## src/rtl/uart_tx_frame.sv

```systemverilog
// UART transmit framer: latches a word and its framing options on accept, then
// sends start, LSB-first data, optional parity and one or two stop bits at one bit per clk.
module uart_tx_frame #(
    parameter int DATA_WIDTH = 8
) (
    input  logic                  clk,
    input  logic                  reset,
    input  logic [DATA_WIDTH-1:0] p_data,
    input  logic                  data_valid,
    input  logic                  par_en,
    input  logic [1:0]            par_mode,
    input  logic                  stop2,
    output logic                  tx_out,
    output logic                  busy,
    output logic                  par_bit,
    output logic                  frame_done,
    output logic [2:0]            state_dbg
);

    // Handshake: data_valid is sampled only in IDLE; a word is taken at the rising
    // edge where state is IDLE and data_valid is high, and busy rises on that same
    // edge. data_valid while busy is dropped, so upstream holds it until busy falls.

    localparam int CNT_W = (DATA_WIDTH > 1) ? $clog2(DATA_WIDTH) : 1;
    localparam logic [CNT_W-1:0] LAST_BIT = CNT_W'(DATA_WIDTH - 1);

    typedef enum logic [2:0] {
        S_IDLE   = 3'd0,
        S_START  = 3'd1,
        S_DATA   = 3'd2,
        S_PARITY = 3'd3,
        S_STOP1  = 3'd4,
        S_STOP2  = 3'd5
    } state_t;

    state_t                state_q, state_d;
    logic [DATA_WIDTH-1:0] shift_q, shift_d;
    logic [CNT_W-1:0]      cnt_q, cnt_d;
    logic                  pen_q, pen_d;
    logic                  s2_q, s2_d;
    logic                  par_d, tx_d, busy_d, done_d;
    logic                  par_calc;

    always_comb begin
        unique case (par_mode)
            2'b00:   par_calc = ^p_data;
            2'b01:   par_calc = ~(^p_data);
            2'b10:   par_calc = 1'b1;
            default: par_calc = 1'b0;
        endcase
    end

    // tx_out, busy and frame_done are registered from the state being entered,
    // so each output bit lines up with the cycle of its state.
    always_comb begin
        state_d = state_q;
        shift_d = shift_q;
        cnt_d   = cnt_q;
        pen_d   = pen_q;
        s2_d    = s2_q;
        par_d   = par_bit;
        tx_d    = 1'b1;
        busy_d  = busy;
        done_d  = 1'b0;
        case (state_q)
            S_IDLE: begin
                busy_d = 1'b0;
                if (data_valid) begin
                    state_d = S_START;
                    shift_d = p_data;
                    pen_d   = par_en;
                    s2_d    = stop2;
                    par_d   = par_calc;
                    busy_d  = 1'b1;
                    tx_d    = 1'b0;
                end
            end
            S_START: begin
                state_d = S_DATA;
                tx_d    = shift_q[0];
                shift_d = shift_q >> 1;
                cnt_d   = '0;
            end
            S_DATA: begin
                if (cnt_q == LAST_BIT) begin
                    if (pen_q) begin
                        state_d = S_PARITY;
                        tx_d    = par_bit;
                    end else begin
                        state_d = S_STOP1;
                        done_d  = ~s2_q;
                    end
                end else begin
                    cnt_d   = cnt_q + 1'b1;
                    tx_d    = shift_q[0];
                    shift_d = shift_q >> 1;
                end
            end
            S_PARITY: begin
                state_d = S_STOP1;
                done_d  = ~s2_q;
            end
            S_STOP1: begin
                if (s2_q) begin
                    state_d = S_STOP2;
                    done_d  = 1'b1;
                end else begin
                    state_d = S_IDLE;
                    busy_d  = 1'b0;
                end
            end
            S_STOP2: begin
                state_d = S_IDLE;
                busy_d  = 1'b0;
            end
            default: begin
                state_d = S_IDLE;
                busy_d  = 1'b0;
            end
        endcase
    end

    always_ff @(posedge clk or negedge reset) begin
        if (!reset) begin
            state_q    <= S_IDLE;
            shift_q    <= '0;
            cnt_q      <= '0;
            pen_q      <= 1'b0;
            s2_q       <= 1'b0;
            par_bit    <= 1'b0;
            tx_out     <= 1'b1;
            busy       <= 1'b0;
            frame_done <= 1'b0;
        end else begin
            state_q    <= state_d;
            shift_q    <= shift_d;
            cnt_q      <= cnt_d;
            pen_q      <= pen_d;
            s2_q       <= s2_d;
            par_bit    <= par_d;
            tx_out     <= tx_d;
            busy       <= busy_d;
            frame_done <= done_d;
        end
    end

    assign state_dbg = state_q;

endmodule
```

## config.mk

```make
export PLATFORM = ihp-sg13g2
export DESIGN_NAME = uart_tx_frame
export DESIGN_NICKNAME = d
export VERILOG_FILES = /design/src/rtl/uart_tx_frame.sv
export SDC_FILE = /design/constraint.sdc
export NUM_CORES = 1
export LEC_CHECK = 0
export BUFFER_PORTS_ARGS = -buffer_cell sg13g2_buf_4
export CAP_MARGIN = 5
export CORE_ASPECT_RATIO = 0.7
export CORE_MARGIN = 18
export CORE_UTILIZATION = 35
export DETAILED_ROUTE_END_ITERATION = 8
export MAX_ROUTING_LAYER = Metal4
export PLACE_DENSITY = 0.64
export SLEW_MARGIN = 30
export SYNTH_ARGS = -nofsm -noshare
export SYNTH_HDL_FRONTEND = slang
export SYNTH_SLANG_ARGS = --single-unit
```

## constraint.sdc

```tcl
create_clock -name clk -period 2.1 [get_ports clk]
set_clock_uncertainty 0.2 [all_clocks]
set_input_delay 0.315 -clock clk [delete_from_list [all_inputs] [get_ports clk]]
set_output_delay 0.315 -clock clk [all_outputs]
set_load 0.1 [all_outputs]
```

# ---- Yosys cells after proc, flatten, opt, wreduce, memory -nomap -nowiden
# Cells that the tools add are included.
dict set report totals {
  reg_bits 20
  inputBits 15
  out_inout_bits 7
  wordCells 57
}
dict set report classes {
  n_addsub 1
  eq_ne 11
  n_mux 22
  n_bitwise 3
  n_reduce_logical 11
}
# op count
set ops {}
lappend ops {{case mux 8 bit (3 select lines)} 1}
lappend ops {{2-to-1 mux 8 bit} 2}
lappend ops {{2-to-1 mux 3 bit} 5}
lappend ops {{case mux 3 bit (5 select lines)} 1}
lappend ops {{case mux 1 bit (3 select lines)} 4}
lappend ops {{2-to-1 mux 1 bit} 8}
lappend ops {{inequality test 2 bit, second input constant} 4}
lappend ops {{AND reduction 2 bit} 4}
lappend ops {{XOR reduction 8 bit} 1}
lappend ops {{== test 3 x 2 -> 1 bit, second input constant} 2}
lappend ops {{== test 3 bit, second input constant} 2}
lappend ops {{case mux 3 bit (2 select lines)} 1}
lappend ops {{adder 3 x 1 -> 3 bit, second input constant} 1}
lappend ops {{== test 3 x 1 -> 1 bit, second input constant} 1}
lappend ops {{logical NOT 3 bit} 1}
lappend ops {{NOT 1 bit} 3}
lappend ops {{AND reduction 3 bit} 1}
lappend ops {{nonzero test 3 bit} 1}
lappend ops {{OR reduction 3 bit} 1}
lappend ops {{== test 2 x 1 -> 1 bit, second input constant} 1}
lappend ops {{== test 2 bit, second input constant} 1}
lappend ops {{logical NOT 2 bit} 1}
lappend ops {{nonzero test 2 bit} 1}

# ---- Longest topological paths before layout
# Gate-level depths: netlist (run 1).
dict set report depth {
  word_depth 4
  ltp_mapped 7
  mapped_depth_nobuf 5
}

# ---- Worst setup path after synthesis (run 1)
# OpenSTA, ideal clock, no wires.
dict set report synth_path {
  path_type {reg-to-reg}
  startpoint {register state_q[1], in the netlist state_dbg[1]}
  endpoint {register shift_q[0]}
  setup_ns 0.122
  arrival_time_ns 1.313
  required_ns 1.778
  slack_ns 0.466
  stages_incl_launch_ff 7
  path_buffers 1
  period_less_slack_ns 1.634
  cell_sequence {dfrbpq_1 > buf_16 > nor2b_2 > inv_2 > a21oi_2 > mux2_1 > mux2_1}
}
dict set report synth_via {
  elab_chain_cells 3
  word_cells_on_any_way 8
  classes_between {eq/ne (4); mux (1); reduce/logical (3)}
}
# element line
set synth_rtl {}
lappend synth_rtl {{from (decl)} 36} ;# state_t state_q, state_d;
lappend synth_rtl {{from (signal assigned)} 135} ;# state_q <= state_d;
lappend synth_rtl {{== test 3 x 2 -> 1 bit, or another cell as far along} 65} ;# case (state_q)
lappend synth_rtl {{inequality test 2 bit (no line) or nonzero test 3 bit (tied branches)} --}
lappend synth_rtl {{AND reduction 3 bit (no line)} --}
lappend synth_rtl {{to (signal assigned)} 136} ;# shift_q <= shift_d;
lappend synth_rtl {{to (decl)} 37} ;# logic [DATA_WIDTH-1:0] shift_q, shift_d;
# Several ways; a longest one is shown, not always the timed one.
# A chain may end at the register's enable or synchronous reset.

# ---- Worst setup path in the final report (run 1)
dict set report layout_path {
  startpoint {register state_q[1], in the netlist state_dbg[1]}
  endpoint {register shift_q[3]}
}
# Same word-level chain as after synthesis.

==> run_results.csv, run 1 <==
group,metric,value,unit
grt,grt_pass1_wl,5300,um
cells_and_area,area_growth,15.2,%
grt,grt_max_degree,9,
worst_setup_path,cp.arrival,1.40,ns
grt,gr-total-overflow,0,
synthesis,netlist_instances,107,
cells_and_area,instances_no_fill,135,
floorplanning,start_util,0.370,
clock_tree,clock-sinks,20,
clock_tree,cts_tree,"done",
route,drtIter0Drc,44,
clock_tree,clockBufferDepth,2,
floorplanning,rows,16,
power,cellLeakagePower,210,nW
place,hpwl,2670,um
place,placed_cells,130,
clock_tree,cts_made_buffers,5,
cells_and_area,postLayoutCoreUtil,0.426,
floorplanning,io_pins,22,
synthesis,seq_area_frac_synth,0.483,
floorplanning,die_h,99.7,um
clock_tree,root_buffer,"buf_4",
route,firstDrtPassIters,4,
cells_and_area,mostFrequentLayoutCells,"26 x buf_4, 20 x dfrbpq_1, 17 x mux2_1",
sta,drv_fanout,0,
synthesis,synth_fp_nets,122,
route,antenna_left,0,
clock_tree,post_cts_resized,0,
grt,gr-usage-all-layers,0.0563,
cells_and_area,final_area,2340,um^2
place,io_buffers,21,
floorplanning,die_area,12700,um^2
grt,antenna_found_initial,0,
synthesis,avgSynthCellArea,19.0,um^2
synthesis,yosys_warnings,1,
cells_and_area,drive_gt1_frac,0.244,
place,gp_congestion,0.541,
sta,fin_crit_sh,0.727,
sta,report.final.slew_viol_count,0,
sta,tightest_slew,0.288,ns
synthesis,syn_area,2030,um^2
flow_run,maxCapViolations,0,
worst_setup_path,path_class,"reg -> reg",
sta,hold_violations,0,
worst_setup_path,r2r_slack,0.57,ns
worst_hold_path,hp-class,"reg -> reg",
power,p_per_area,788,nW/um^2
clock_tree,clkTransAtPathRegs,0.04,ns
cells_and_area,n_antenna_cell,0,
clock_tree,cts.hold.buffers_added,0,
cells_and_area,multi_input_area,891,um^2
route,drc,0,
sta,whs,0.0942,ns
sta,max-slew-margin-rel,0.885,
floorplanning,taps,0,
sta,fin_crit,1.53,ns
clock_tree,h-tree-depth,2,
worst_setup_path,cp-end-kind,"register",
worst_setup_path,cp-start-kind,"register",
cells_and_area,fillers,344,
synthesis,synth.distinct_cells,25,
route,via_per_inst,6.17,
cells_and_area,final_common_cell,"buf_4",
sta,setup_viol,0,
sta,rsz0062_at_grt,"false",
grt,grt_pass1_vias,879,
worst_setup_path,cp_max_fo,8,
clock_tree,clkLatencyLatePin,0.19,ns
cells_and_area,ff_latch_area,980,um^2
worst_setup_path,required,1.97,ns
floorplanning,dieWidth,127,um
route,post_drt_wl_per_cell,24.6,um
status,status,"completed",
place,place_area,2270,um^2
synthesis,synth-seq-cells,20,
cells_and_area,nets,152,
clock_tree,post-cts-setup-buffers,0,
route,vias,833,
floorplanning,core,5490,um^2
power,max-vdd-ir-drop,3.00,mV
sta,max_freq,655,MHz
route,wirelength,3320,um
sta,tns,0,ns
[final cells by class]
| type | instances | share of cell area |
|---|---|---|
| Sequential cell | 20 | 0.419 |
| Multi-Input combinational cell | 75 | 0.381 |
| Timing Repair Buffer | 27 | 0.149 |
| Clock buffer | 5 | 0.0310 |
| Inverter | 8 | 0.0202 |
[cell usage after synthesis, drive strengths merged]
master / instances / share of area
a21oi: 11 / 0.052
dfrbpq: 20 / 0.48
nand3: 5 / 0.022
nand2b: 1 / 0.0045
nand2: 4 / 0.016
o21ai: 10 / 0.045
xnor2: 7 / 0.050
inv: 8 / 0.023
buf: 4 / 0.055
nand3b: 1 / 0.0063
nor2b: 2 / 0.011
nor3: 4 / 0.018
or3: 1 / 0.0063
nand4: 3 / 0.016
and3: 1 / 0.0063
nor2: 6 / 0.025
mux2: 17 / 0.15
and2: 2 / 0.0089
[sequential cells by signal, summed over array words and instances, names as in the netlist]
name and cells:
tx_out 1, pen_q 1, cnt_q 3, frame_done 1, shift_q 8, par_bit 1, s2_q 1, state_dbg 3
busy 1
[through the flow]
step | setup slack (ns) | power (mW)
5_1_grt | 0.475 | 1.95
6_report | 0.573 | 1.84
3_3_place_gp | 0.633 | 1.68
2_1_floorplan | 0.466 | 1.57
4_1_cts | 0.579 | 1.86
3_5_place_dp | 0.595 | 1.69
[worst max-delay path, cell delays in order (launching register included)]
cell	delay [ns]
dfrbpq_1	0.23
buf_1	0.16
nor2b_2	0.18
inv_2	0.05
a21oi_2	0.06
buf_1	0.20
mux2_1	0.21
mux2_1	0.11
[per-layer routing]
layer / track usage / wire length [um]
Metal4: 0 / 52
Metal2: 0.106 / 1840
Metal3: 0.0609 / 1420
Metal5: - / 0
[path summary, 6_finish.rpt]
path                                     startpoint                  endpoint  depth (start not counted)
setup / recovery           state_dbg[1]$_DFFE_PN0P_    shift_q[3]$_DFFE_PN0P_                          7
hold / removal                 cnt_q[1]$_DFFE_PN0P_      cnt_q[1]$_DFFE_PN0P_                          2
setup reg to reg           state_dbg[1]$_DFFE_PN0P_    shift_q[3]$_DFFE_PN0P_                          7
hold reg to reg                cnt_q[1]$_DFFE_PN0P_      cnt_q[1]$_DFFE_PN0P_                          2
max in group asynchronous                     reset    shift_q[4]$_DFFE_PN0P_                          2
min in group asynchronous                     reset  state_dbg[1]$_DFFE_PN0P_                          1
[power breakdown]
| part | internal [mW] | total, mW | switching, mW |
|---|---|---|---|
| logic | 0.347 | 0.803 | 0.455 |
| clock network | 0.0873 | 0.165 | 0.0778 |
| registers | 0.783 | 0.876 | 0.0930 |
[cell families after synthesis]
group / after synthesis / share of synthesized area
mux: 17 / 0.152
flops: 20 / 0.483
xor+xnor: 7 / 0.0500
compound gates: 21 / 0.0965
buf+inv: 12 / 0.0786
simple gates: 30 / 0.140
No activity file was read; power rests on OpenSTA's default activity.
==> run 2, diff against run 1 <==
Clock period 2.1 ns to 1.6 ns, I/O delays scaled along.
==> run_results.csv, run 2 (same netlist as run 1, synthesis figures left out) <==
group,metric,value,unit
grt,grt_pass1_wl,5550,um
grt,grt_max_degree,9,
worst_setup_path,path_class,"reg -> reg",
power,internal_power,1.62,mW
sta,tns,0,ns
floorplanning,taps,0,
floorplanning,die_h,99.7,um
power,p_seq_frac,0.471,
sta,fin_crit,1.38,ns
clock_tree,h-tree-depth,2,
cells_and_area,top_register,"shift_q",
sta,whs,0.0405,ns
floorplanning,start_util,0.370,
place,hpwl,2710,um
sta,max-slew-margin-rel,0.878,
sta,fin_crit_sh,0.860,
power,swShare,0.343,
clock_tree,post-cts-setup-buffers,0,
power,max-vdd-ir-drop,6.95,mV
cells_and_area,final_common_cell,"buf_4",
place,preCtsSetupSlack,0.241,ns
grt,antenna_found_initial,0,
grt,gr-total-overflow,0,
cells_and_area,ff_latch_area,982,um^2
place,gp_congestion,0.553,
route,vias,850,
cells_and_area,largest_register_ffs,8,
sta,max_freq,727,MHz
route,via_per_inst,6.16,
cells_and_area,postLayoutCoreUtil,0.431,
place,place_area,2270,um^2
worst_setup_path,cp-end-kind,"register",
clock_tree,post_cts_resized,0,
power,comb_power_share,0.428,
power,power.share.clock,0.101,
route,drc,0,
sta,tightest_slew,0.306,ns
cells_and_area,fillers,327,
power,p_per_area,1040,nW/um^2
floorplanning,io_pins,22,
grt,grt_pass1_vias,967,
place,io_buffers,21,
sta,hold_violations,0,
clock_tree,clkLatencyLatePin,0.19,ns
worst_setup_path,required,1.48,ns
worst_hold_path,hp-class,"in -> reg",
cells_and_area,area_growth,16.4,%
flow_run,maxCapViolations,0,
sta,setup_ws,0.224,ns
floorplanning,dieWidth,127,um
worst_setup_path,cp.arrival,1.25,ns
floorplanning,rows,16,
clock_tree,clkTransAtPathRegs,0.04,ns
worst_setup_path,cp_max_fo,8,
cells_and_area,drive_gt1_frac,0.246,
sta,report.final.slew_viol_count,0,
route,drtIter0Drc,49,
grt,gr-usage-all-layers,0.0584,
worst_setup_path,cp-start-kind,"register",
cells_and_area,mostFrequentLayoutCells,"26 x buf_4, 19 x dfrbpq_1, 17 x mux2_1",
cells_and_area,n_antenna_cell,0,
cells_and_area,final_area,2360,um^2
clock_tree,root_buffer,"buf_4",
sta,rsz0062_at_grt,"false",
clock_tree,cts_tree,"done",
cells_and_area,nets,152,
route,antenna_left,0,
clock_tree,cts.hold.buffers_added,0,
route,post_drt_wl_per_cell,24.4,um
route,wirelength,3370,um
power,cellLeakagePower,211,nW
route,firstDrtPassIters,4,
cells_and_area,multi_input_area,891,um^2
floorplanning,die_area,12700,um^2
sta,drv_fanout,0,
clock_tree,cts_made_buffers,5,
clock_tree,clock-sinks,20,
clock_tree,clockBufferDepth,2,
sta,setup_viol,0,
floorplanning,core,5490,um^2
status,status,"completed",
power,power_switching,846,uW
[run 2: changes by cell type in the layout (fill, tap and decap cells not counted)]
cell,change
dfrbpq_1,-1
dfrbpq_2,+1
buf_1,+3
[run 2: final timing paths]
kind | from | endpoint | slack [ns] | depth (start not counted)
min reg2reg | cnt_q[1]$_DFFE_PN0P_ | cnt_q[1]$_DFFE_PN0P_ | 0.10 | 2
max reg2reg | state_dbg[0]$_DFFE_PN0P_ | shift_q[7]$_DFFE_PN0P_ | 0.22 | 5
min | stop2 | s2_q$_DFFE_PN0P_ | 0.04 | 2
max | state_dbg[0]$_DFFE_PN0P_ | shift_q[7]$_DFFE_PN0P_ | 0.22 | 5
max in group asynchronous | reset | state_dbg[2]$_DFFE_PN0P_ | 0.84 | 2
min in group asynchronous | reset | shift_q[7]$_DFFE_PN0P_ | 0.05 | 1
[run 2: power by group through the flow]
stage	registers [mW]	clock network, mW	logic (mW)
final	1.16	0.248	1.06
after global placement	1.17	0	1.05
after floorplan	1.34	0	0.722
after CTS	1.16	0.258	1.05
after global routing	1.19	0.281	1.13
after detailed placement	1.17	0	1.05
[run 2: cell type report]
| cell class | count | share of cell area |
|---|---|---|
| Clock buffer | 8 | 0.0399 |
| Inverter | 8 | 0.0200 |
| Multi-Input combinational cell | 75 | 0.377 |
| Sequential cell | 20 | 0.416 |
| Timing Repair Buffer | 27 | 0.147 |
[run 2: metrics by stage]
stage	total power [mW]	instances
3_3_place_gp	2.22	130
4_1_cts	2.47	138
5_1_grt	2.60	138
6_report	2.47	138
3_5_place_dp	2.22	130
2_1_floorplan	2.06	107
[run 2: critical path, stage by stage, from the launching register on]
cell,delay (ns)
dfrbpq_1,0.26
nor2_2,0.14
inv_1,0.07
o21ai_1,0.14
nand2b_1,0.25
mux2_1,0.21
[run 2: layer usage]
layer	global-route usage	wire length (um)	vias to the layer above
Metal5	-	0	-
Metal4	0	24	0
Metal3	0.0757	1700	9
Metal2	0.0931	1650	394
Metal1	-	-	447
==> run 3, diff against run 2 <==
Settings changed: CORE_ASPECT_RATIO 0.7 to default, CORE_UTILIZATION 35 to 45, PLACE_DENSITY 0.64 to 0.76.
==> run_results.csv, run 3 (same netlist as run 1, synthesis figures left out) <==
group,metric,value,unit
cells_and_area,mostFrequentLayoutCells,"21 x buf_4, 19 x dfrbpq_1, 17 x mux2_1",
sta,fin_crit,1.39,ns
sta,tns,0,ns
grt,grt_max_degree,9,
floorplanning,start_util,0.474,
place,io_buffers,21,
sta,fin_crit_sh,0.869,
route,wl_metal2,1740,um
sta,rsz0062_at_grt,"false",
grt,grt_pass1_wl,5690,um
route,firstDrtPassIters,4,
floorplanning,rows,17,
grt,antenna_found_initial,0,
cells_and_area,multi_input_area,891,um^2
floorplanning,io_pins,22,
route,drtIter0Drc,42,
cells_and_area,largest_register_ffs,8,
floorplanning,core,4290,um^2
worst_hold_path,hp-class,"in -> async",
worst_setup_path,cp-start-kind,"register",
clock_tree,post-cts-setup-buffers,0,
place,gp_congestion,0.641,
grt,gr-usage-all-layers,0.0699,
route,via_per_inst,5.91,
worst_setup_path,cp_max_fo,8,
place,hpwl,2580,um
worst_setup_path,r2r-end,"shift_q[2]$_DFFE_PN0P_",
sta,report.final.slew_viol_count,0,
route,wl_metal4,79,um
cells_and_area,n_antenna_cell,0,
sta,drv_fanout,0,
clock_tree,clockBufferDepth,2,
clock_tree,cts_tree,"done",
worst_setup_path,path_class,"reg -> reg",
worst_setup_path,critical_path.cell_chain,"nor2_2 > nand4_1 > nand2b_1 > mux2_1",
grt,grt_pass1_vias,873,
sta,setup_viol,0,
clock_tree,clock-sinks,20,
status,status,"completed",
clock_tree,h-tree-depth,2,
route,post_drt_wl_per_cell,23.9,um
cells_and_area,fillers,237,
worst_setup_path,ff2ff_path_depth,4,
worst_setup_path,cp.arrival,1.27,ns
floorplanning,die_area,10600,um^2
route,antenna_left,0,
worst_setup_path,required,1.48,ns
sta,hold_violations,0,
floorplanning,taps,0,
cells_and_area,area_growth,16.6,%
power,cellLeakagePower,135,nW
clock_tree,clkTransAtPathRegs,0.07,ns
route,vias,827,
floorplanning,dieWidth,103,um
sta,tightest_slew,0.322,ns
worst_setup_path,slowest_stage,"nand2b_1",
worst_setup_path,slowest_delay,0.27,ns
power,max-vdd-ir-drop,5.05,mV
sta,max_freq,719,MHz
cells_and_area,top_register,"shift_q",
power,p_per_area,1010,nW/um^2
clock_tree,cts_made_buffers,5,
route,wirelength,3350,um
grt,gr-total-overflow,0,
worst_setup_path,r2r_slack,0.21,ns
worst_setup_path,cp-end-kind,"register",
worst_setup_path,crit_start,"state_dbg[2]$_DFFE_PN0P_",
route,drc,0,
route,route.metal3.wl,1520,um
cells_and_area,ff_latch_area,982,um^2
floorplanning,die_h,103,um
sta,max-slew-margin-rel,0.872,
cells_and_area,drive_gt1_frac,0.243,
cells_and_area,nets,154,
flow_run,maxCapViolations,0,
power,p_total,2.40,mW
clock_tree,root_buffer,"buf_2",
cells_and_area,final_common_cell,"buf_4",
worst_setup_path,r2r-start,"state_dbg[2]$_DFFE_PN0P_",
clock_tree,clkLatencyLatePin,0.20,ns
==> run 3: worst max path at each step <==
| stage | slack [ns] | endpoint |
|---|---|---|
| floorplan | 0.05 | shift_q[0]$_DFFE_PN0P_ |
| global placement | 0.27 | shift_q[1]$_DFFE_PN0P_ |
| detailed placement | 0.24 | shift_q[1]$_DFFE_PN0P_ |
| CTS | 0.22 | shift_q[2]$_DFFE_PN0P_ |
| global route | 0.1 | shift_q[2]$_DFFE_PN0P_ |
| finish | 0.21 | shift_q[2]$_DFFE_PN0P_ |
==> run 3: critical path: cells and delay by family, from the launching register on <==
family        cells  cell delay (ns)
simple gates      3             0.61
mux               1             0.21
flops             1             0.26
==> run 3: cell type report <==
class / instances / share of cell area
flip-flops and latches: 20 / 0.415
multi-input cells: 75 / 0.376
repair buffers: 29 / 0.161
clock buffers: 8 / 0.0284
inverters: 8 / 0.0199
==> run 3: what timing repair did <==
action,in CTS,in global routing
resized for setup,0,0
hold buffers,0,2
hold endpoints to repair,0,2
==> run 3: power breakdown <==
group | switching [mW] | internal [mW]
Clock | 0.110 | 0.0830
Combinational | 0.593 | 0.459
Sequential | 0.130 | 1.02
Total | 0.834 | 1.57
==> run 3: per-stage QoR <==
stage | area (um^2) | utilization | instances | worst slack [ns] | hold WS (ns)
floorplan | 2030 | - | 107 | 0.0473 | 0.0652
global placement | 2270 | 0.529 | 130 | 0.269 | 0.0849
detailed placement | 2270 | 0.529 | 130 | 0.236 | 0.0941
CTS | 2340 | 0.545 | 138 | 0.221 | 0.0190
global route | 2370 | 0.552 | 140 | 0.0978 | 0.0205
finish | 2370 | 0.552 | 140 | 0.210 | 0.0434
==> run 3: routing by layer <==
layer | GRT usage | part of all wire
Metal3 | 0.0747 | 0.45
Metal4 | 0 | 0.024
Metal2 | 0.133 | 0.52
Metal5 | - | 0
